==> src/rtl/periph_bridge_pkg.sv <==
// Shared types and constants for the CPU-to-peripheral bridge.
// Includes the FSM state enum, the default region placement and the word-index width.
package periph_bridge_pkg;

  localparam logic [31:0] DEF_BASE_ADDR   = 32'h0400_0000;
  localparam int          DEF_REGION_BITS = 24;

  // The peripheral block uses the same word-index width.
  localparam int          WORD_IDX_W      = DEF_REGION_BITS - 2;

  localparam logic [3:0]  BE_FULL         = 4'hF;

  typedef enum logic [2:0] {
    ST_IDLE   = 3'd0,
    ST_RD     = 3'd1,
    ST_WR     = 3'd2,
    ST_RMW_RD = 3'd3,
    ST_RMW_WR = 3'd4,
    ST_RESP   = 3'd5
  } state_e;

  // True when the address falls outside the region, or no byte lane is enabled.
  function automatic logic req_is_err(input logic [31:0] addr,
                                      input logic [3:0]  be,
                                      input logic [31:0] base,
                                      input int          region_bits);
    return ((addr >> region_bits) != (base >> region_bits)) || (be == 4'h0);
  endfunction

endpackage

==> src/rtl/periph_bridge_if.sv <==
// Bus bundle between the CPU load/store port, the bridge and the peripheral register block.
// master = CPU plus peripheral environment; slave = the bridge.
interface periph_bridge_if;

  // cpu_req is held high with stable fields until cpu_ack pulses for one cycle.
  // cpu_rdata/cpu_err are meaningful only during that pulse.
  // p_wr is a single-cycle full-word write strobe.
  // p_rdata answers p_addr combinationally.
  logic        cpu_req;
  logic        cpu_wr;
  logic [31:0] cpu_addr;
  logic [3:0]  cpu_be;
  logic [31:0] cpu_wdata;
  logic        cpu_ack;
  logic [31:0] cpu_rdata;
  logic        cpu_err;

  logic [31:0] p_addr;
  logic        p_wr;
  logic [31:0] p_wdata;
  logic [31:0] p_rdata;

  modport master (
    output cpu_req, cpu_wr, cpu_addr, cpu_be, cpu_wdata, p_rdata,
    input  cpu_ack, cpu_rdata, cpu_err, p_addr, p_wr, p_wdata
  );

  modport slave (
    input  cpu_req, cpu_wr, cpu_addr, cpu_be, cpu_wdata, p_rdata,
    output cpu_ack, cpu_rdata, cpu_err, p_addr, p_wr, p_wdata
  );

endinterface

==> src/rtl/periph_bridge_byte_merge.sv <==
// Combinational byte-lane merge for read-modify-write.
// Each enabled lane takes the new word; every other lane keeps the old word.
module byte_merge (
  input  logic [31:0] old_i,
  input  logic [31:0] new_i,
  input  logic [3:0]  be_i,
  output logic [31:0] merged_o
);

  for (genvar n = 0; n < 4; n++) begin : g_lane
    assign merged_o[8*n +: 8] = be_i[n] ? new_i[8*n +: 8] : old_i[8*n +: 8];
  end

endmodule

==> src/rtl/periph_bridge.sv <==
// Bridge from the byte-addressed CPU port to word-only peripheral registers, with RMW for partial stores.
// Optional PERIPH_BRIDGE_ERR_EN: out-of-region or empty-byte-enable requests are acknowledged with cpu_err=1.
module periph_bridge
  import periph_bridge_pkg::*;
#(
  parameter logic [31:0] BASE_ADDR   = DEF_BASE_ADDR,
  parameter int          REGION_BITS = DEF_REGION_BITS
) (
  input  logic                  clk,
  input  logic                  rst,
  periph_bridge_if.slave        bus,
  output state_e                state_o
);

`ifdef PERIPH_BRIDGE_ERR_EN
  localparam logic ERR_FLAG = 1'b1;
`else
  localparam logic ERR_FLAG = 1'b0;
`endif

  state_e      state_q, state_d;
  logic [3:0]  be_q, be_d;
  logic [31:0] wdata_q, wdata_d;
  logic [31:0] p_addr_q, p_addr_d;
  logic        p_wr_q, p_wr_d;
  logic [31:0] p_wdata_q, p_wdata_d;
  logic        ack_q, ack_d;
  logic        err_q, err_d;
  logic [31:0] rdata_q, rdata_d;

  logic        req_err;
  logic [31:0] word_idx;
  logic [31:0] merged;

  assign req_err  = req_is_err(bus.cpu_addr, bus.cpu_be, BASE_ADDR, REGION_BITS);
  assign word_idx = 32'(bus.cpu_addr[REGION_BITS-1:2]);

  byte_merge u_merge (
    .old_i    (bus.p_rdata),
    .new_i    (wdata_q),
    .be_i     (be_q),
    .merged_o (merged)
  );

  // Output registers are loaded on the transition into the state that shows them,
  // so p_wr and cpu_ack are asserted exactly while the FSM is in WR/RMW_WR and RESP.
  always_comb begin
    state_d   = state_q;
    be_d      = be_q;
    wdata_d   = wdata_q;
    p_addr_d  = p_addr_q;
    p_wr_d    = 1'b0;
    p_wdata_d = p_wdata_q;
    ack_d     = 1'b0;
    err_d     = err_q;
    rdata_d   = rdata_q;

    unique case (state_q)
      ST_IDLE: begin
        if (bus.cpu_req) begin
          be_d    = bus.cpu_be;
          wdata_d = bus.cpu_wdata;
          rdata_d = '0;
          err_d   = 1'b0;
          if (req_err) begin
            state_d = ST_RESP;
            ack_d   = 1'b1;
            err_d   = ERR_FLAG;
          end else begin
            p_addr_d = word_idx;
            if (!bus.cpu_wr) begin
              state_d = ST_RD;
            end else if (bus.cpu_be == BE_FULL) begin
              state_d   = ST_WR;
              p_wr_d    = 1'b1;
              p_wdata_d = bus.cpu_wdata;
            end else begin
              state_d = ST_RMW_RD;
            end
          end
        end
      end
      ST_RD: begin
        rdata_d = bus.p_rdata;
        state_d = ST_RESP;
        ack_d   = 1'b1;
      end
      ST_WR: begin
        state_d = ST_RESP;
        ack_d   = 1'b1;
      end
      ST_RMW_RD: begin
        // Captured read and merge happen together; the write follows with no gap.
        p_wdata_d = merged;
        p_wr_d    = 1'b1;
        state_d   = ST_RMW_WR;
      end
      ST_RMW_WR: begin
        state_d = ST_RESP;
        ack_d   = 1'b1;
      end
      ST_RESP: begin
        rdata_d = '0;
        err_d   = 1'b0;
        state_d = ST_IDLE;
      end
      default: begin
        state_d = ST_IDLE;
      end
    endcase
  end

  always_ff @(posedge clk) begin
    if (!rst) begin
      state_q   <= ST_IDLE;
      be_q      <= '0;
      wdata_q   <= '0;
      p_addr_q  <= '0;
      p_wr_q    <= 1'b0;
      p_wdata_q <= '0;
      ack_q     <= 1'b0;
      err_q     <= 1'b0;
      rdata_q   <= '0;
    end else begin
      state_q   <= state_d;
      be_q      <= be_d;
      wdata_q   <= wdata_d;
      p_addr_q  <= p_addr_d;
      p_wr_q    <= p_wr_d;
      p_wdata_q <= p_wdata_d;
      ack_q     <= ack_d;
      err_q     <= err_d;
      rdata_q   <= rdata_d;
    end
  end

  assign bus.cpu_ack   = ack_q;
  assign bus.cpu_err   = err_q;
  assign bus.cpu_rdata = rdata_q;
  assign bus.p_addr    = p_addr_q;
  assign bus.p_wr      = p_wr_q;
  assign bus.p_wdata   = p_wdata_q;
  assign state_o       = state_q;

endmodule

==> src/flat_wrapper.sv <==
// flat-port wrapper written by rule: the top's interface ports become plain ports
module periph_bridge_flat import periph_bridge_pkg::*;
#(
  parameter logic [31:0] BASE_ADDR   = DEF_BASE_ADDR,
  parameter int          REGION_BITS = DEF_REGION_BITS
)
  (clk, rst, state_o, bus_cpu_req, bus_cpu_wr, bus_cpu_addr, bus_cpu_be, bus_cpu_wdata, bus_p_rdata, bus_cpu_ack, bus_cpu_rdata, bus_cpu_err, bus_p_addr, bus_p_wr, bus_p_wdata);
  periph_bridge_if bus_i ();
  input  logic clk;
  input  logic rst;
  output state_e state_o;
  input wire logic [$bits(bus_i.cpu_req)-1:0] bus_cpu_req;
  input wire logic [$bits(bus_i.cpu_wr)-1:0] bus_cpu_wr;
  input wire logic [$bits(bus_i.cpu_addr)-1:0] bus_cpu_addr;
  input wire logic [$bits(bus_i.cpu_be)-1:0] bus_cpu_be;
  input wire logic [$bits(bus_i.cpu_wdata)-1:0] bus_cpu_wdata;
  input wire logic [$bits(bus_i.p_rdata)-1:0] bus_p_rdata;
  output wire logic [$bits(bus_i.cpu_ack)-1:0] bus_cpu_ack;
  output wire logic [$bits(bus_i.cpu_rdata)-1:0] bus_cpu_rdata;
  output wire logic [$bits(bus_i.cpu_err)-1:0] bus_cpu_err;
  output wire logic [$bits(bus_i.p_addr)-1:0] bus_p_addr;
  output wire logic [$bits(bus_i.p_wr)-1:0] bus_p_wr;
  output wire logic [$bits(bus_i.p_wdata)-1:0] bus_p_wdata;
  assign bus_i.cpu_req = bus_cpu_req;
  assign bus_i.cpu_wr = bus_cpu_wr;
  assign bus_i.cpu_addr = bus_cpu_addr;
  assign bus_i.cpu_be = bus_cpu_be;
  assign bus_i.cpu_wdata = bus_cpu_wdata;
  assign bus_i.p_rdata = bus_p_rdata;
  assign bus_cpu_ack = bus_i.cpu_ack;
  assign bus_cpu_rdata = bus_i.cpu_rdata;
  assign bus_cpu_err = bus_i.cpu_err;
  assign bus_p_addr = bus_i.p_addr;
  assign bus_p_wr = bus_i.p_wr;
  assign bus_p_wdata = bus_i.p_wdata;
  periph_bridge #(.BASE_ADDR(BASE_ADDR), .REGION_BITS(REGION_BITS)) u_core (.clk(clk), .rst(rst), .bus(bus_i), .state_o(state_o));
endmodule
==> config.mk <==
export PLATFORM = ihp-sg13g2
export DESIGN_NAME = periph_bridge_flat
export DESIGN_NICKNAME = d
export VERILOG_FILES = /design/src/rtl/periph_bridge_pkg.sv /design/src/rtl/periph_bridge_if.sv /design/src/rtl/periph_bridge_byte_merge.sv /design/src/rtl/periph_bridge.sv /design/src/flat_wrapper.sv
export SDC_FILE = /design/constraint.sdc
export NUM_CORES = 1
export LEC_CHECK = 0
export ABC_AREA = 0
export BUFFER_PORTS_ARGS = -buffer_cell sg13g2_buf_2
export CAP_MARGIN = 20
export CORE_UTILIZATION = 35
export DETAILED_ROUTE_END_ITERATION = 16
export GPL_TIMING_DRIVEN = 0
export PLACE_DENSITY_LB_ADDON = 0.12
export SLEW_MARGIN = 25
export SYNTH_ARGS = -nofsm -noshare
export SYNTH_HDL_FRONTEND = slang
export SYNTH_SLANG_ARGS = --single-unit
==> constraint.sdc <==
create_clock -name clk -period 1.6 [get_ports clk]
set_input_delay 0 -clock clk [delete_from_list [all_inputs] [get_ports clk]]
set_output_delay 0 -clock clk [all_outputs]
set_load 0.1 [all_outputs]
==> flow_summary_export.csv, run 1 <==
group,metric,value,unit
outcome,status,"complete, but fails checks",
outcome,violations,"fanout limit",
timing,slew_violations,0,
drt,firstDrtPassIters,4,
power,total_power,9.67,mW
placed_design,gp_congestion,0.584,
floorplan,tap_cells,0,
flow_run,drv_cap,0,
min_path,hold_path.class,"primary input to flop",
timing,post-route-min-period,1.47,ns
timing,hold_violations,0,
global_routing,overflow,0,
final_layout,synthToLayoutAreaGrowth,56.1,%
timing,max-slew-margin-rel,0.830,
floorplan,ios,206,
yosys,synth_area,0.0113,mm²
drt,detail-route-antenna-nets,0,
setup_path,crit_path_start_kind,"flop",
global_routing,grt_max_degree,17,
power,p_switching,1.88,mW
global_routing,grt_pass1_wl,49.5,mm
timing,drv_fanout,1,
setup_path,crit_fanout,8,
yosys,ys_ff_latch,127,
final_layout,layout-drive-gt1-share,0.220,
floorplan,start_util,0.355,
clock_network,cts_sinks,127,
timing,tns,0,ns
yosys,synth_warnings,1,
yosys,netlist_instances,709,
final_layout,antenna_cells,0,
yosys,yosysSeqAreaShare,0.551,
global_routing,grt_antenna_before_repair,0,
floorplan,rows,47,
setup_path,critPathMaxStageDelay,0.17,ns
setup_path,worstSetupEndpointType,"flop",
yosys,synth_top_cell_by_area,"dfrbpq_1",
power,combPwrFrac,0.106,
drt,drtIter0Drc,231,
floorplan,core,0.0318,mm²
placed_design,dp_hpwl,25.4,mm
yosys,synth_top_flop_cell,"dfrbpq_1",
floorplan,die_area,0.0460,mm²
power,clockPowerShare,0.431,
drt,wl_metal3,15.5,mm
yosys,synth_area_leaders,"dfrbpq_1, nand2_1, a21oi_1",
drt,avgViaCountPerCell,5.28,
power,power_leakage,1000,nW
clock_network,root_buffer,"buf_8",
timing,worst_slew_pin_slew,0.427,ns
floorplan,die_x,215,µm
clock_network,cts_max_level,5,
yosys,synth_top_area_frac,0.551,
timing,rsz0062_at_grt,"true",
yosys,synth_cell_types,29,
drt,wl_metal2,17.0,mm
timing,fmax,681,MHz
drt,wire_per_inst,26.6,µm
drt,wl_metal4,691,µm
setup_path,arrival,1.72,ns
clock_network,numCtsBuffers,49,
power,pwr-share-seq,0.464,
final_layout,fin_nets,1349,
clock_network,clock_latency,0.37,ns
clock_network,cts_tree,"done",
setup_path,crit_chain,"buf_4 > nor3_2 > and2_1 > buf_8 > buf_4 > nand3_1 > buf_4 > buf_2 > buf_2 > buf_2 > nand4_1 > o21ai_1",
drt,drc,0,
clock_network,clkTransAtPathRegs,0.02,ns
setup_path,crit_type,"flop to flop",
power,power.density,549,mW/mm²
drt,via_count,6563,
drt,wl,33.1,mm
global_routing,grt_usage,0.0958,
setup_path,slowest_stage,"dfrbpq_1",
timing,setup_viol,0,
yosys,syn_avg_cell_area,15.9,µm²
drt,dr.max_layer_used,"Metal4",
power,peakVddDrop,0.0256,V
placed_design,numPortBuffers,191,
clock_network,clockBufferDepth,3,
global_routing,grt_pass1_vias,6935,
timing,fin_crit_sh,0.918,
floorplan,die_height,215,µm
timing,skew,0.00440,ns
power,swShare,0.194,
setup_path,crit_required,1.85,ns
power,p_int,7.79,mW
-- synth_stat cells (all sizes together) (4+ instances only) --
cell / instances
o21ai: 88
a22oi: 32
a21oi: 93
nor2: 37
nor2b: 33
inv: 4
nand2: 159
buf: 82
dfrbpq: 127
nor4: 4
nand4: 33
-- metrics by stage --
step                      instance area [µm²]  instances  utilization  hold slack [ns]  setup slack [ns]
after floorplan                         12300        845            -           0.0862             0.119
after global placement                  14000       1036        0.440            0.173           -0.0683
after detailed placement                14400       1093        0.453            0.171            -0.142
after CTS                               17600       1243        0.553           0.0515            0.0182
after global routing                    17600       1244        0.554           0.0718          -0.00407
final                                   17600       1244        0.554           0.0730             0.131
-- flip-flops by register name (all words and copies together), names as in the netlist --
| signal | count |
|---|---|
| u_core.wdata_q | 32 |
| u_core.bus.p_wr | 1 |
| u_core.be_q | 4 |
| u_core.bus.p_addr | 22 |
| u_core.state_o | 3 |
| u_core.bus.p_wdata | 32 |
| u_core.bus.cpu_rdata | 32 |
| u_core.bus.cpu_ack | 1 |
-- placed cells by master (no fill, tap or decap), types with 9 or more instances in the layout --
cell type,netlist,final
a21oi_1,93,93
a22oi_1,32,32
buf_1,64,111
buf_16,0,16
buf_2,9,207
buf_4,5,9
buf_8,4,37
dfrbpq_1,127,127
dlygate4sd3_1,0,100
nand2_1,159,159
nand4_1,33,33
nor2_1,36,36
nor2b_1,33,33
o21ai_1,88,88
tiehi,1,127
tielo,1,11
-- per-layer routing --
layer / GRT usage / vias up
Metal2: 0.227 / 2987
Metal4: 0.000288 / 0
Metal1: - / 3473
Metal3: 0.162 / 103
Metal5: 0 / -
-- worst paths after layout --
| check | startpoint | end | slack, ns | depth (start not counted) |
|---|---|---|---|---|
| worst max-delay path | u_core.state_o[2] | u_core.bus.p_wdata[23] | 0.13 | 12 |
| worst min-delay path | bus_cpu_addr[31] | u_core.state_o[0] | 0.07 | 5 |
| worst max register to register | u_core.state_o[2] | u_core.bus.p_wdata[23] | 0.13 | 12 |
| worst min register to register | u_core.bus.p_wdata[10] | u_core.bus.p_wdata[10] | 0.29 | 2 |
-- worst max-delay path: cells and delay by family (launching register included) --
kind                   cells  cell delay, ns
and+or+nand+nor            4            0.41
buffers and inverters      7            0.70
AOI/OAI and AO/OA          1            0.05
DFF                        1            0.17
-- kinds of logic (layout without fill, tap and decap cells) --
group,Yosys count,in the layout,synth area share
simple gates,278,278,0.202
xor+xnor,1,1,0.00129
flops,127,127,0.551
compound gates,215,215,0.179
other cells,2,138,0.00129
buf+inv,86,485,0.0651
-- power by group through the flow --
| stage | Clock (mW) | Sequential (mW) | Combinational, mW |
|---|---|---|---|
| 2_1_floorplan | 0 | 4.69 | 0.378 |
| 3_3_place_gp | 0 | 4.51 | 0.824 |
| 3_5_place_dp | 0 | 4.51 | 0.860 |
| 4_1_cts | 4.21 | 4.48 | 1.02 |
| 5_1_grt | 4.37 | 4.49 | 1.11 |
| 6_report | 4.17 | 4.48 | 1.02 |
-- final cells by class --
type	count	area, µm²
fill	1829	14200
sequential	127	6220
multi-input combinational	494	4320
timing repair buffer	349	3830
clock buffer	49	1500
tie	138	1000
buffer	82	715
inverter	4	21.8
clock inverter	1	5.44
-- repair_timing --
| action | CTS | global route |
|---|---|---|
| gates resized for setup | 6 | 9 |
| hold endpoints to repair | 126 | 0 |
| pin swaps | 1 | 2 |
| hold buffers | 100 | 0 |
| setup buffers | 0 | 1 |
| setup endpoints to repair | 49 | 27 |
No activity file was read; power rests on OpenSTA's default activity.
==> run 2: changes to the inputs <==
--- a/config.mk
+++ b/config.mk
@@ -8,7 +8,7 @@
 export ABC_AREA = 0
 export BUFFER_PORTS_ARGS = -buffer_cell sg13g2_buf_2
 export CAP_MARGIN = 20
-export CORE_UTILIZATION = 35
+export CORE_UTILIZATION = 30
 export DETAILED_ROUTE_END_ITERATION = 16
 export GPL_TIMING_DRIVEN = 0
 export PLACE_DENSITY_LB_ADDON = 0.12
==> run 2 against run 1 <==
Effect of this change: the run still ends with fanout limit unresolved; critical path depth did not move; non-clock buffer count fell by 4; combinational power barely moved; critical endpoint is now u_core.bus.p_wdata[2].
==> flow_summary_export.csv, run 2 (synthesis results as in run 1) <==
group,metric,value,unit
drt,firstDrtPassIters,4,
final_layout,antenna_cells,0,
outcome,violations,"fanout limit",
final_layout,final_cell_mix,"buf_2, nand2_1, tiehi, dfrbpq_1, buf_1",
placed_design,numPortBuffers,191,
final_layout,fill_cells,2237,
drt,via_count,6385,
floorplan,core,0.0366,mm²
timing,drv_fanout,1,
setup_path,arrival,1.72,ns
global_routing,grt_usage,0.0851,
floorplan,start_util,0.309,
global_routing,use_metal2,0.201,
drt,wl_metal2,17.2,mm
clock_network,cts_max_level,5,
placed_design,gp_congestion,0.551,
min_path,min_to,"u_core.state_o[0]",
setup_path,worstSetupEndpointType,"flop",
clock_network,clkTransAtPathRegs,0.02,ns
final_layout,layout-drive-gt1-share,0.223,
drt,wire_per_inst,26.9,µm
placed_design,dp_hpwl,26.2,mm
drt,drtIter0Drc,264,
global_routing,busiest_layer,"Metal2",
setup_path,crit_fanout,8,
global_routing,overflow,0,
drt,drc,0,
timing,max-slew-margin-rel,0.861,
clock_network,cts_sinks,127,
final_layout,synthToLayoutAreaGrowth,56.1,%
min_path,hp-start,"bus_cpu_addr[26]",
timing,worst_slew_pin_slew,0.348,ns
clock_network,clock_latency,0.37,ns
setup_path,crit_type,"flop to flop",
final_layout,fin_nets,1345,
global_routing,grt_antenna_before_repair,0,
clock_network,cts_tree,"done",
setup_path,r2r-start,"u_core.state_o[1]",
global_routing,grt_pass1_wl,49.7,mm
flow_run,drv_cap,0,
final_layout,multi_input_area,0.00432,mm²
placed_design,post-place-ws,-0.211,ns
drt,wl_metal4,413,µm
timing,fin_crit_sh,0.927,
min_path,hold_path.class,"primary input to flop",
floorplan,die_area,0.0524,mm²
floorplan,die_x,229,µm
global_routing,grt_max_degree,17,
setup_path,crit_path_start_kind,"flop",
drt,detail-route-antenna-nets,0,
clock_network,clockBufferDepth,3,
min_path,holdPathStages,5,
drt,wl,33.4,mm
power,peakVddDrop,0.0173,V
power,power.density,550,mW/mm²
floorplan,rows,50,
drt,avgViaCountPerCell,5.15,
drt,wl_metal3,15.7,mm
timing,post-route-min-period,1.48,ns
timing,tns,0,ns
outcome,status,"complete, but fails checks",
setup_path,r2r-end,"u_core.bus.p_wdata[2]",
setup_path,r2r_slack,0.12,ns
timing,hold_violations,0,
floorplan,tap_cells,0,
timing,skew,0.00473,ns
timing,slew_violations,0,
global_routing,grt_pass1_vias,6952,
final_layout,seq_area,0.00622,mm²
setup_path,crit_required,1.84,ns
floorplan,die_height,229,µm
final_layout,final_common_cell,"buf_2",
floorplan,ios,206,
clock_network,root_buffer,"buf_8",
setup_path,reg2reg_depth,12,
timing,fmax,675,MHz
global_routing,globalRoutemetal3Util,0.144,
global_routing,metal4_usage,0,
timing,setup_viol,0,
timing,setup_slack,0.117,ns
clock_network,numCtsBuffers,49,
power,power_leakage,1290,nW
## run 2: changes by cell type in the layout (fill, tap and decap cells not counted)
cell / before / now
buf_4: 9 / 6
dfrbpq_1: 127 / 126
dfrbpq_2: 0 / 1
buf_8: 37 / 43
dlygate4sd3_1: 100 / 95
buf_2: 207 / 205
## run 2: worst max-delay path, cell delays in order, from the launching register on
cell      delay (ns)
dfrbpq_2        0.18
buf_8           0.08
nor3_2          0.12
and2_1          0.13
buf_8           0.08
buf_8           0.08
nand3_1         0.12
buf_8           0.11
and2_1          0.09
buf_8           0.10
buf_8           0.08
buf_4           0.10
o21ai_1         0.09
## run 2: where the power goes
part	internal, mW	switching [mW]
combinational	0.375	0.646
sequential	4.45	0.0333
clock	2.96	1.23
total	7.78	1.91
## run 2: worst max-delay path by stage
stage               slack [ns]              start  depth (start not counted)                  endpoint
global placement         0.003  u_core.state_o[0]                          6  u_core.bus.cpu_rdata[29]
global route            -0.006  u_core.state_o[1]                         12     u_core.bus.p_wdata[6]
detailed placement       -0.21  u_core.state_o[2]                         12     u_core.bus.p_wdata[6]
floorplan                 0.12  u_core.state_o[2]                         10     u_core.bus.p_wdata[0]
CTS                      0.002  u_core.state_o[2]                          9    u_core.bus.p_wdata[31]
finish                    0.12  u_core.state_o[1]                         12     u_core.bus.p_wdata[2]
## run 2: what timing repair did
item,CTS,global route
endpoints found under the setup margin,48,26
gates resized for setup,14,13
pin swaps,1,4
setup buffers,1,1
hold buffers,95,0
endpoints found under the hold margin,126,0
## run 2: layout make-up
cell class,instances,area share
Buffer,82,0.0422
Clock buffer,49,0.0854
Clock inverter,1,0.000309
Inverter,4,0.00124
Multi-Input combinational cell,494,0.245
Sequential cell,127,0.353
Tie cell,138,0.0568
Timing Repair Buffer,345,0.215
## run 2: metrics by stage
step            util  instance area (µm²)  power (mW)  hold slack [ns]  instances
2_1_floorplan      -                12300        5.07           0.0862        845
3_3_place_gp   0.383                14000        5.34            0.164       1036
3_5_place_dp   0.394                14400        5.38            0.172       1093
4_1_cts        0.480                17500        9.74           0.0271       1239
5_1_grt        0.482                17600        10.0           0.0621       1240
6_report       0.482                17600        9.69           0.0475       1240
## run 2: per-layer routing
metal | vias up | part of all wire
Metal5 | - | 0
Metal4 | 0 | 0.012
Metal3 | 59 | 0.47
Metal2 | 2865 | 0.52
Metal1 | 3461 | -
